**src/rtl/branch_resolve_unit.sv**
```systemverilog
// Execute-side branch resolution: an in-order queue of fetch predictions, checked against the
// resolved outcome in E to produce redirect/flush, predictor training and branch statistics.
module branch_resolve_unit #(
  parameter int unsigned DEPTH = 4,
  parameter int unsigned XLEN  = 32,
  parameter int unsigned CNT_W = 32
) (
  input  logic             clk,
  input  logic             rst,
  input  logic             f_valid,
  input  logic [XLEN-1:0]  f_pc,
  input  logic             f_pred_taken,
  input  logic [XLEN-1:0]  f_pred_target,
  output logic             q_full,
  input  logic             e_valid,
  input  logic             e_branch,
  input  logic             e_jump,
  input  logic             e_taken,
  input  logic [XLEN-1:0]  e_target,
  output logic             redirect,
  output logic [XLEN-1:0]  redirect_pc,
  output logic             upd_valid,
  output logic [XLEN-1:0]  upd_pc,
  output logic             upd_taken,
  output logic [XLEN-1:0]  upd_target,
  output logic             q_err,
  output logic [CNT_W-1:0] branch_cnt,
  output logic [CNT_W-1:0] mispred_cnt
);

  localparam int unsigned PtrW = $clog2(DEPTH);
  localparam int unsigned CntW = PtrW + 1;
  localparam logic [CntW-1:0] FullCnt = CntW'(DEPTH);

  logic [XLEN-1:0]  pc_mem     [DEPTH];
  logic [XLEN-1:0]  target_mem [DEPTH];
  logic [DEPTH-1:0] taken_mem;

  logic [PtrW-1:0]  rd_ptr_q, rd_ptr_d, wr_ptr_q, wr_ptr_d;
  logic [CntW-1:0]  count_q, count_d;

  logic             redirect_q, upd_valid_q, upd_taken_q, q_err_q;
  logic [XLEN-1:0]  redirect_pc_q, upd_pc_q, upd_target_q;
  logic [CNT_W-1:0] branch_cnt_q, mispred_cnt_q;

  logic             q_empty, push, pop, err, flush, is_cti;
  logic             head_taken, actual_taken, mispredict;
  logic [XLEN-1:0]  head_pc, head_target, actual_pc;

  assign q_full  = (count_q == FullCnt);
  assign q_empty = (count_q == '0);

  // Both queue ports are frozen during the redirect cycle.
  assign push = f_valid & ~q_full & ~redirect_q;
  assign pop  = e_valid & ~q_empty & ~redirect_q;
  assign err  = e_valid & q_empty & ~redirect_q;

  assign head_pc     = pc_mem[rd_ptr_q];
  assign head_target = target_mem[rd_ptr_q];
  assign head_taken  = taken_mem[rd_ptr_q];

  assign is_cti       = e_branch | e_jump;
  assign actual_taken = e_jump | (e_branch & e_taken);
  assign actual_pc    = actual_taken ? e_target : head_pc + XLEN'(4);
  // A non-branch predicted taken lands here too: actual_taken=0 differs from the prediction.
  assign mispredict   = (head_taken != actual_taken) |
                        (actual_taken & (head_target != e_target));
  assign flush        = pop & mispredict;

  always_comb begin
    rd_ptr_d = rd_ptr_q;
    wr_ptr_d = wr_ptr_q;
    count_d  = count_q;
    if (flush) begin
      // Everything younger than the mispredicted head is wrong-path, including this cycle's push.
      rd_ptr_d = '0;
      wr_ptr_d = '0;
      count_d  = '0;
    end else begin
      if (push) wr_ptr_d = wr_ptr_q + PtrW'(1);
      if (pop)  rd_ptr_d = rd_ptr_q + PtrW'(1);
      if (push && !pop)      count_d = count_q + CntW'(1);
      else if (pop && !push) count_d = count_q - CntW'(1);
    end
  end

  always_ff @(posedge clk) begin
    if (push && !flush) begin
      pc_mem[wr_ptr_q]     <= f_pc;
      target_mem[wr_ptr_q] <= f_pred_target;
      taken_mem[wr_ptr_q]  <= f_pred_taken;
    end
  end

  always_ff @(posedge clk) begin
    if (rst) begin
      rd_ptr_q      <= '0;
      wr_ptr_q      <= '0;
      count_q       <= '0;
      redirect_q    <= 1'b0;
      redirect_pc_q <= '0;
      upd_valid_q   <= 1'b0;
      upd_pc_q      <= '0;
      upd_taken_q   <= 1'b0;
      upd_target_q  <= '0;
      q_err_q       <= 1'b0;
      branch_cnt_q  <= '0;
      mispred_cnt_q <= '0;
    end else begin
      rd_ptr_q      <= rd_ptr_d;
      wr_ptr_q      <= wr_ptr_d;
      count_q       <= count_d;
      redirect_q    <= flush;
      redirect_pc_q <= flush ? actual_pc : '0;
      upd_valid_q   <= pop & is_cti;
      upd_pc_q      <= (pop & is_cti) ? head_pc : '0;
      upd_taken_q   <= pop & is_cti & actual_taken;
      upd_target_q  <= (pop & is_cti) ? e_target : '0;
      if (err)            q_err_q       <= 1'b1;
      if (pop && is_cti)  branch_cnt_q  <= branch_cnt_q + CNT_W'(1);
      if (flush)          mispred_cnt_q <= mispred_cnt_q + CNT_W'(1);
    end
  end

  assign redirect    = redirect_q;
  assign redirect_pc = redirect_pc_q;
  assign upd_valid   = upd_valid_q;
  assign upd_pc      = upd_pc_q;
  assign upd_taken   = upd_taken_q;
  assign upd_target  = upd_target_q;
  assign q_err       = q_err_q;
  assign branch_cnt  = branch_cnt_q;
  assign mispred_cnt = mispred_cnt_q;

endmodule

```
**config.mk**
```make
export PLATFORM = asap7
export DESIGN_NAME = branch_resolve_unit
export DESIGN_NICKNAME = d
export VERILOG_FILES = /design/src/rtl/branch_resolve_unit.sv
export SDC_FILE = /design/constraint.sdc
export NUM_CORES = 1
export LEC_CHECK = 0
export BUFFER_PORTS_ARGS = -buffer_cell BUFx3_ASAP7_75t_R
export CORE_MARGIN = 2.5
export CORE_UTILIZATION = 55
export CORNER = TC
export CTS_BUF_LIST = BUFx8_ASAP7_75t_R BUFx16f_ASAP7_75t_R
export DETAILED_ROUTE_END_ITERATION = 12
export PLACE_DENSITY_LB_ADDON = 0.08
export SLEW_MARGIN = 20
export SYNTH_ARGS = -nofsm -noshare
export SYNTH_HDL_FRONTEND = slang
export SYNTH_SLANG_ARGS = --single-unit
```
**constraint.sdc**
```tcl
# times in ps, capacitances in fF
create_clock -name clk -period 600 [get_ports clk]
set_input_delay 30 -clock clk [delete_from_list [all_inputs] [get_ports clk]]
set_output_delay 30 -clock clk [all_outputs]
set_load 3 [all_outputs]
```
==> results of run 1 <==
## state kept, by name, indices dropped and copies added (netlist names), named ones only
signal / cells
count_q: 3
q_err: 1
wr_ptr_q: 2
redirect_pc: 32
rd_ptr_q: 2
upd_pc: 32
upd_target: 32
redirect: 1
taken_mem: 4
pc_mem: 128
upd_valid: 1
mispred_cnt: 32
upd_taken: 1
branch_cnt: 32
target_mem: 128
## logic make-up (layout without fill, tap and decap cells)
group / after synthesis / in the layout / share of synthesized area, %
flops: 433 / 433 / 43.1
simple gates: 794 / 794 / 24.7
buf+inv: 524 / 1090 / 9.55
compound gates: 579 / 579 / 20.5
xor+xnor: 39 / 39 / 2.15
## power breakdown
| group | switching (mW) | total, mW | internal, mW | leakage [nW] |
|---|---|---|---|---|
| logic | 0.671 | 1.41 | 0.739 | 225 |
| registers | 0.171 | 1.50 | 1.32 | 97.4 |
| clock network | 0.310 | 0.608 | 0.298 | 14.2 |
## path summary, 6_finish.rpt
check / endpoint / slack [ps] / startpoint / depth (start not counted)
setup reg to reg: mispred_cnt[14] / -5 / flop / 11
hold reg to reg: mispred_cnt[15] / 59 / mispred_cnt[15] / 1
setup / recovery: mispred_cnt[14] / -5 / flop / 11
hold / removal: upd_target[19] / 4 / e_target[19] / 4
## placed cells by master (no fill, tap or decap), types with 41 or more instances in the layout
cell,synthesis,routed
NAND2x1_ASAP7_75t_R,135,135
NOR2x1_ASAP7_75t_R,162,161
AND3x1_ASAP7_75t_R,194,194
DFFHQNx1_ASAP7_75t_R,433,431
AO21x1_ASAP7_75t_R,296,296
BUFx2_ASAP7_75t_R,119,368
OAI21x1_ASAP7_75t_R,52,52
OR2x2_ASAP7_75t_R,41,41
OA21x2_ASAP7_75t_R,41,41
INVx1_ASAP7_75t_R,373,372
AND2x2_ASAP7_75t_R,126,126
BUFx3_ASAP7_75t_R,26,288
OA211x2_ASAP7_75t_R,128,128
OR3x1_ASAP7_75t_R,55,55
## stage by stage
step           cell area, µm²  setup TNS (ps)
2_1_floorplan             293               0
3_3_place_gp              314               0
3_5_place_dp              314               0
4_1_cts                   350               0
5_1_grt                   352               0
6_report                  352           -8.23
## metal layers
metal	part of all wire, %	track usage, %
M2	37	26.1
M3	47	23.2
M4	13	3.54
M5	3.8	2.49
M6	0	0
M7	0	0
## final cells by class
cell class / count / area (µm²) / share of cell area, %
inverters: 374 / 16.4 / 4.66
well taps: 168 / 4.90 / 1.39
flip-flops and latches: 433 / 126 / 35.9
clock inverters: 16 / 1.53 / 0.435
multi-input cells: 1412 / 139 / 39.4
repair buffers: 672 / 56.1 / 15.9
clock buffers: 28 / 8.11 / 2.30
## tightest hold or removal path, cell delays in order
cell	delay [ps]
BUFx2_ASAP7_75t_R	15
BUFx3_ASAP7_75t_R	22
BUFx2_ASAP7_75t_R	24
AND2x2_ASAP7_75t_R	19
## what timing repair did
| item | 4_1_cts | 5_1_grt |
|---|---|---|
| hold buffers | 366 | 2 |
| setup buffers | 0 | 4 |
| endpoints found under the setup margin | 0 | 32 |
| hold endpoints to repair | 338 | 2 |
| resized for setup | 0 | 2 |
==> flow_summary_export.csv, run 1 <==
group,metric,value,unit
route,m4_wire_length,989,µm
route,drt_first_iter_violations,483,
timing,worst_slack,-4.90,ps
power_and_ir_drop,finalPower,3.51,mW
route,avgRoutedWirePerCell,2.53,µm
power_and_ir_drop,irDropWorstVdd,3.80,mV
floorplan,dieHeight,28.1,µm
flow_run,drv.max_cap_violation_count,0,
yosys,synth_sequential_area_ratio,43.1,%
critical_path,critical_path_required,678,ps
outcome,violations,"setup timing",
route,remaining_drc_errors,0,
timing,relSlewSlack,45.6,%
route,m3WireLength,3.69,mm
critical_path,timing.critical_path.slowest_stage_cell,"DFFHQNx3_ASAP7_75t_R",
power_and_ir_drop,pwr_density_cell,9970,nW/µm²
global_route,first_global_vias,20400,
placed_design,placed_cells,2683,
floorplan,chipWidth,28.1,µm
finish,n_fill_cell,2737,
clocking,ctsRootBufferMaster,"BUFx8_ASAP7_75t_R",
critical_path,path_buf_inv,2,
yosys,synthArstFlopShare,0,%
timing,setup_repair_after_global_routing_missed_its_margin,"false",
timing,final_setup_fails,2,
critical_path,timing.setup.critical_path_class,"flop to flop",
clocking,clk_path_buf_depth,3,
finish,post_layout_nonfiller_instances,3103,
yosys,yosys_register_bits,433,
timing,finalCritPeriodShare,101,%
critical_path,worst-endpoint-arrival,683,ps
floorplan,initial_core_util,56.2,%
finish,area_growth_syn_to_layout,20.2,%
route,wl_m2,2.87,mm
yosys,synth_nets,2473,
global_route,maximum_number_of_pins_on_one_net_before_global_route_repair,87,
yosys,netlist.area_leader.share,43.1,%
route,avgViaCountPerCell,7.37,
floorplan,core-area,522,µm²
placed_design,dp.final_hpwl,5.36,mm
yosys,ys.warnings.count,1,
timing,worst_clock_skew,12.1,ps
yosys,netlist_area,293,µm²
outcome,outcome,"finished, violations left",
global_route,grtUsageTotal,11.4,%
finish,num-nets-final,3021,
placed_design,port_buffers,268,
yosys,leading_post_synthesis_cells_by_instance_count,"DFFHQNx1_ASAP7_75t_R (433), INVx1_ASAP7_75t_R (373), AO21x1_ASAP7_75t_R (296)",
yosys,synth_most_common_cell,"DFFHQNx1_ASAP7_75t_R",
timing,fmax,1.65,GHz
finish,fraction_of_final_layout_cells_with_drive_strength_greater_than_1,38.4,%
power_and_ir_drop,cellLeakagePower,337,nW
timing,worst_hold_slack,3.84,ps
floorplan,ioPinCount,269,
timing,report.final.slew_viol_count,0,
critical_path,critical_path_peak_fanout,84,
timing,finalWorstPathRequiredPeriod,605,ps
placed_design,finalWeightedCongestion,0.563,
clocking,cts_htree_levels,1,
timing,timing_hold_violations_final,0,
timing,tightest_slew,174,ps
clocking,clock_sinks,433,
route,routed_wl,7.85,mm
critical_path,timing.critical_path.from_type,"flop",
placed_design,pre_cts_slack,39.7,ps
route,via_count,22900,
critical_path,cp_endpoint_kind,"flop",
route,drt_pre_antenna_iters,4,
clocking,cts_buffers,24,
yosys,number_of_distinct_library_cells_after_synthesis,41,
yosys,avgSynthCellArea,0.124,µm²
critical_path,slowest_delay,81,ps
hold_path,worst_hold_path_type,"input port to flop",
clocking,worstSkewPairLatency,100,ps
critical_path,critical-path-top-delay-family,"simple AND/OR/NAND/NOR gates",
global_route,grt_pass1_wl,11.6,mm
yosys,synthTopCellsByArea,"DFFHQNx1_ASAP7_75t_R (43%), AO21x1_ASAP7_75t_R (8.8%), AND3x1_ASAP7_75t_R (5.8%)",
critical_path,crit_path_cell_trace,"BUFx10 -> AND2x2 -> AO211x2 -> AND3x1 -> OR4x1 -> OR4x1 -> OR4x2 -> NAND2x2 -> BUFx24 -> OR5x1 -> AND3x1",
clocking,clk_pin_slew_worst_paths,19,ps
yosys,synth-main-ff-cell,"DFFHQNx1_ASAP7_75t_R",
floorplan,std_cell_rows,84,
finish,antenna-diode-count,0,
yosys,yosys.area.top_type,"DFFHQNx1_ASAP7_75t_R",
floorplan,dieArea,789,µm²
clocking,tritoncts,"built",
global_route,overflow,0,
yosys,netlist_instances,2369,
finish,finish.utilization,67.5,%
route,drt.antenna.violating_nets,0,
Note: power is estimated with default switching activity, not from simulation.
==> inputs of run 2 (changes only) <==
- clock period: 600 -> 560 ps (I/O delays scaled with it)
==> run 2 against run 1 <==
  * The run still ends with setup timing unresolved
  * Routed wire length up 2.0%
  * Maximum frequency up 5.1%
  * Setup slack worse by 11 ps
  * Sequential power up 7%
  * Clock skew up 1.4 ps
  * Clock power up 4.8%
  * Die area unchanged
  * Register-to-register slack worse by 11 ps
  * Hold slack better by 0.34 ps
  * Power up 7.5%
  * First-iteration DRC count up 16%
  * Via count up 0.71%
  * Critical endpoint is now redirect_pc[31]
  * Largest cell class unchanged
==> flow_summary_export.csv, run 2 (synthesis gave the netlist of run 1 again) <==
group,metric,value,unit
finish,biggest_regs,"pc_mem: 128 flops, target_mem: 128 flops",
route,remaining_drc_errors,0,
placed_design,finalWeightedCongestion,0.585,
timing,timing_hold_violations_final,0,
clocking,cts_buffers,24,
critical_path,critical_path_peak_fanout,85,
placed_design,port_buffers,268,
timing,finalWorstPathRequiredPeriod,576,ps
floorplan,std_cell_rows,84,
critical_path,critical-path-top-delay-family,"simple AND/OR/NAND/NOR gates",
route,drt_first_iter_violations,562,
hold_path,worst_hold_path_type,"input port to flop",
critical_path,slowest_delay,73,ps
route,routed_wl,8.01,mm
timing,report.final.slew_viol_count,0,
power_and_ir_drop,finalPower,3.77,mW
critical_path,timing.setup.critical_path_class,"flop to flop",
floorplan,ioPinCount,269,
global_route,maximum_number_of_pins_on_one_net_before_global_route_repair,86,
route,m4_wire_length,957,µm
route,m3WireLength,3.82,mm
timing,finalCritPeriodShare,103,%
critical_path,worst-endpoint-arrival,663,ps
finish,finish.utilization,67.9,%
power_and_ir_drop,pwr_density_cell,10700,nW/µm²
finish,most-common-layout-cells,"DFFHQNx1_ASAP7_75t_R (431), BUFx2_ASAP7_75t_R (387), INVx1_ASAP7_75t_R (370)",
finish,num-nets-final,3056,
finish,antenna-diode-count,0,
floorplan,core-area,522,µm²
floorplan,initial_core_util,56.2,%
timing,relSlewSlack,22.3,%
timing,fmax,1.74,GHz
clocking,clk_path_buf_depth,3,
clocking,ctsRootBufferMaster,"BUFx8_ASAP7_75t_R",
placed_design,dp.final_hpwl,5.49,mm
global_route,grtUsageTotal,11.6,%
finish,area_growth_syn_to_layout,20.9,%
timing,final_setup_fails,15,
route,via_count,23000,
floorplan,dieArea,789,µm²
critical_path,path_buf_inv,2,
critical_path,timing.critical_path.from_type,"flop",
outcome,outcome,"finished, violations left",
global_route,first_global_vias,20700,
route,avgRoutedWirePerCell,2.55,µm
clocking,clk_pin_slew_worst_paths,17,ps
clocking,cts_htree_levels,1,
timing,setup_repair_after_global_routing_missed_its_margin,"true",
route,avgViaCountPerCell,7.34,
timing,worst_slack,-15.7,ps
global_route,overflow,0,
floorplan,chipWidth,28.1,µm
clocking,tritoncts,"built",
global_route,grt_pass1_wl,11.8,mm
finish,multi_input_comb_area,139,µm²
route,wl_m2,2.94,mm
route,drt.antenna.violating_nets,0,
critical_path,cp_endpoint_kind,"flop",
clocking,clock_sinks,433,
outcome,violations,"setup timing",
timing,tightest_slew,249,ps
critical_path,critical_path_required,647,ps
finish,layout_commonest_cell,"DFFHQNx1_ASAP7_75t_R",
power_and_ir_drop,cellLeakagePower,338,nW
finish,fraction_of_final_layout_cells_with_drive_strength_greater_than_1,39.2,%
clocking,worstSkewPairLatency,101,ps
power_and_ir_drop,irDropWorstVdd,4.01,mV
flow_run,drv.max_cap_violation_count,0,
critical_path,timing.critical_path.slowest_stage_cell,"DFFHQNx3_ASAP7_75t_R",
finish,sequential_cell_area,126,µm²
critical_path,crit_path_cell_trace,"BUFx10 -> BUFx12f -> NAND2x2 -> OA211x2 -> OA222x2 -> AND5x1 -> AND4x2 -> AND3x1 -> XNOR2x2 -> AO21x1 -> AND2x2",
finish,n_fill_cell,2707,
route,drt_pre_antenna_iters,4,
floorplan,dieHeight,28.1,µm
timing,worst_clock_skew,13.5,ps
==> run 2: changes by cell type in the layout (fill, tap and decap cells not counted), sizes merged <==
cell and delta:
BUF +34, CKINVDC +1, INV -1
==> run 2: metrics by stage <==
step / std cells / instance area (µm²) / hold WS [ps] / worst slack [ps] / setup TNS [ps]
after floorplan: 2369 / 293 / 35.0 / 65.7 / 0
after global routing: 3137 / 354 / 0.496 / -1.78 / -1.78
after detailed placement: 2703 / 316 / 52.3 / 35.8 / 0
final: 3137 / 354 / 4.18 / -15.7 / -62.5
after global placement: 2703 / 316 / 51.9 / 44.3 / 0
after CTS: 3130 / 353 / 0.175 / 18.2 / 0
==> run 2: final cells by class <==
| type | count | area share, % |
|---|---|---|
| Multi-Input combinational cell | 1412 | 39.2 |
| Sequential cell | 433 | 35.7 |
| Timing Repair Buffer | 707 | 16.4 |
| Inverter | 374 | 4.64 |
| Clock buffer | 27 | 2.20 |
| Tap cell | 168 | 1.38 |
| Clock inverter | 16 | 0.494 |
==> run 2: path summary, 6_finish.rpt <==
check	startpoint	to	slack, ps	cells after the start
setup / recovery	flop	redirect_pc[31]	-16	11
hold / removal	f_pc[20]	pc_mem[0][20]	4	5
setup reg to reg	flop	redirect_pc[31]	-16	11
hold reg to reg	mispred_cnt[15]	mispred_cnt[15]	59	1
==> run 2: timing repair <==
action	in CTS	in global routing
resized for setup	0	12
hold buffers	384	3
setup buffers	0	3
hold endpoints to repair	338	3
endpoints found under the setup margin	0	110
==> run 2: worst reg2reg max path, stage delays in order (launching register included) <==
cell                  delay (ps)
DFFHQNx3_ASAP7_75t_R          73
BUFx10_ASAP7_75t_R            43
BUFx12f_ASAP7_75t_R           37
NAND2x2_ASAP7_75t_R          119
OA211x2_ASAP7_75t_R           36
OA222x2_ASAP7_75t_R           43
AND5x1_ASAP7_75t_R            49
AND4x2_ASAP7_75t_R            49
AND3x1_ASAP7_75t_R            38
XNOR2x2_ASAP7_75t_R           39
AO21x1_ASAP7_75t_R            20
AND2x2_ASAP7_75t_R            20
==> run 2: report_power, final <==
part | switching [mW] | internal (mW) | total [mW]
clock network | 0.331 | 0.307 | 0.637
registers | 0.186 | 1.42 | 1.61
logic | 0.728 | 0.803 | 1.53
==> run 2: metal layers <==
layer	global-route usage [%]	vias up
M4	3.45	242
M5	2.35	2
M2	26.5	12400
M1	-	8914
M3	23.9	1499
M6	0	0
M7	0	-
==> inputs of run 3 (changes only) <==
- clock period: 560 -> 530 ps (I/O delays scaled with it)
==> run 3 against run 2 <==
  * The flow still finishes with violations (setup timing)
  * Cell count fell by 1.7%
  * Sequential share of layout area barely moved
  * Cell area barely moved
  * Hold slack improved by 0.11 ps
  * Maximum frequency rose by 7.0%
  * Critical path type unchanged
==> flow_summary_export.csv, run 3 (synthesis gave the netlist of run 1 again) <==
group,metric,value,unit
outcome,outcome,"finished, violations left",
outcome,violations,"setup timing",
floorplan,initial_core_util,56.2,%
critical_path,cp_endpoint_kind,"flop",
power_and_ir_drop,irDropWorstVdd,3.64,mV
finish,layout_commonest_cell,"DFFHQNx1_ASAP7_75t_R",
placed_design,cell_area_after_placement,316,µm²
timing,setup_repair_after_global_routing_missed_its_margin,"true",
finish,fraction_of_final_layout_cells_with_drive_strength_greater_than_1,38.5,%
global_route,first_global_vias,20500,
clocking,clk_path_buf_depth,3,
critical_path,critical_path_required,616,ps
route,via_count,23000,
floorplan,dieHeight,28.1,µm
route,drt_pre_antenna_iters,4,
floorplan,std_cell_rows,84,
floorplan,chipWidth,28.1,µm
timing,finalCritPeriodShare,102,%
timing,finalWorstPathRequiredPeriod,538,ps
timing,report.final.slew_viol_count,0,
critical_path,timing.setup.critical_path_class,"flop to flop",
clocking,clk_pin_slew_worst_paths,20,ps
timing,final_setup_fails,23,
placed_design,port_buffers,268,
floorplan,core-area,522,µm²
global_route,grtUsageTotal,11.5,%
global_route,maximum_number_of_pins_on_one_net_before_global_route_repair,102,
route,avgViaCountPerCell,7.47,
finish,most-common-layout-cells,"DFFHQNx1_ASAP7_75t_R (431), INVx1_ASAP7_75t_R (372), BUFx2_ASAP7_75t_R (326)",
timing,worst_clock_skew,12.8,ps
clocking,tritoncts,"built",
clocking,worstSkewPairLatency,99,ps
power_and_ir_drop,cellLeakagePower,343,nW
flow_run,drv.max_cap_violation_count,0,
timing,tns,-68.6,ps
global_route,overflow,0,
clocking,ctsRootBufferMaster,"BUFx8_ASAP7_75t_R",
finish,n_fill_cell,2720,
power_and_ir_drop,finalPower,3.97,mW
route,drt_first_iter_violations,553,
placed_design,dp.final_hpwl,5.49,mm
floorplan,ioPinCount,269,
finish,area_growth_syn_to_layout,20.8,%
route,remaining_drc_errors,0,
timing,worst_hold_slack,4.29,ps
timing,worst_slack,-8.21,ps
power_and_ir_drop,pwr_density_cell,11200,nW/µm²
clocking,clock_sinks,433,
finish,post-route-cell-area,354,µm²
timing,tightest_slew,205,ps
finish,antenna-diode-count,0,
finish,biggest_regs,"pc_mem: 128 flops, target_mem: 128 flops",
route,routed_wl,8.07,mm
hold_path,worst_hold_path_type,"input port to flop",
floorplan,dieArea,789,µm²
timing,relSlewSlack,36.0,%
timing,fmax,1.86,GHz
global_route,grt_pass1_wl,11.6,mm
critical_path,worst-endpoint-arrival,624,ps
placed_design,pre_cts_slack,14.5,ps
route,drt.antenna.violating_nets,0,
timing,timing_hold_violations_final,0,
finish,num-nets-final,3001,
route,avgRoutedWirePerCell,2.62,µm
placed_design,finalWeightedCongestion,0.587,
clocking,cts_htree_levels,1,
critical_path,critical_path_peak_fanout,24,
clocking,cts_buffers,24,
critical_path,timing.critical_path.from_type,"flop",
[run 3: changes by cell type in the layout (fill, tap and decap cells not counted), sizes merged]
cell	delta
INV	-4
CKINVDC	+2
BUF	-52
[run 3: cell type report]
| type | count | area (µm²) | area share (%) |
|---|---|---|---|
| Multi-Input combinational cell | 1412 | 140 | 39.5 |
| Tap cell | 168 | 4.90 | 1.38 |
| Clock inverter | 14 | 2.01 | 0.568 |
| Inverter | 374 | 16.4 | 4.64 |
| Clock buffer | 30 | 8.46 | 2.39 |
| Sequential cell | 433 | 126 | 35.7 |
| Timing Repair Buffer | 652 | 56.2 | 15.9 |
[run 3: final timing paths]
check / startpoint / to / slack (ps) / cells past startpoint
max: flop / pc_mem[2][16] / -8 / 14
min: f_pc[10] / pc_mem[0][10] / 4 / 5
max reg2reg: flop / pc_mem[2][16] / -8 / 14
min reg2reg: mispred_cnt[15] / mispred_cnt[15] / 62 / 1
[run 3: where the power goes]
| group | switching [mW] | total [mW] | internal, mW | leakage [nW] |
|---|---|---|---|---|
| clock network | 0.352 | 0.700 | 0.348 | 14.5 |
| logic | 0.759 | 1.57 | 0.810 | 231 |
| registers | 0.198 | 1.70 | 1.50 | 97.4 |
[run 3: through the flow]
stage          util (%)  cells
6_report           67.9   3083
5_1_grt            67.9   3083
4_1_cts            67.1   3069
3_5_place_dp       60.6   2702
3_3_place_gp       60.6   2702
2_1_floorplan         -   2369
[run 3: metal layers]
layer  GRT usage [%]  routed length [µm]  vias to the layer above
M7                 0                   0                        -
M6                 0                   0                        0
M5              2.81                 323                        0
M4              3.48                1030                      256
M3              23.1                3810                     1632
M2              26.1                2910                    12300
M1                 -                   -                     8804
[run 3: what timing repair did]
item / 4_1_cts / 5_1_grt
gates resized for setup: 0 / 35
hold endpoints to repair: 338 / 3
setup buffers: 0 / 5
hold buffers: 323 / 3
setup endpoints to repair: 0 / 189
[run 3: worst max-delay path, cell delays in order (launching register included)]
cell,delay (ps)
DFFHQNx3_ASAP7_75t_R,85
BUFx6f_ASAP7_75t_R,29
BUFx12f_ASAP7_75t_R,20
NAND2x2_ASAP7_75t_R,17
OA211x2_ASAP7_75t_R,33
NOR3x1_ASAP7_75t_R,20
OR5x1_ASAP7_75t_R,48
OR5x1_ASAP7_75t_R,48
OR4x1_ASAP7_75t_R,49
BUFx3_ASAP7_75t_R,29
AOI21x1_ASAP7_75t_R,19
BUFx3_ASAP7_75t_R,27
BUFx12_ASAP7_75t_R,27
NOR2x1_ASAP7_75t_R,20
AO21x1_ASAP7_75t_R,25
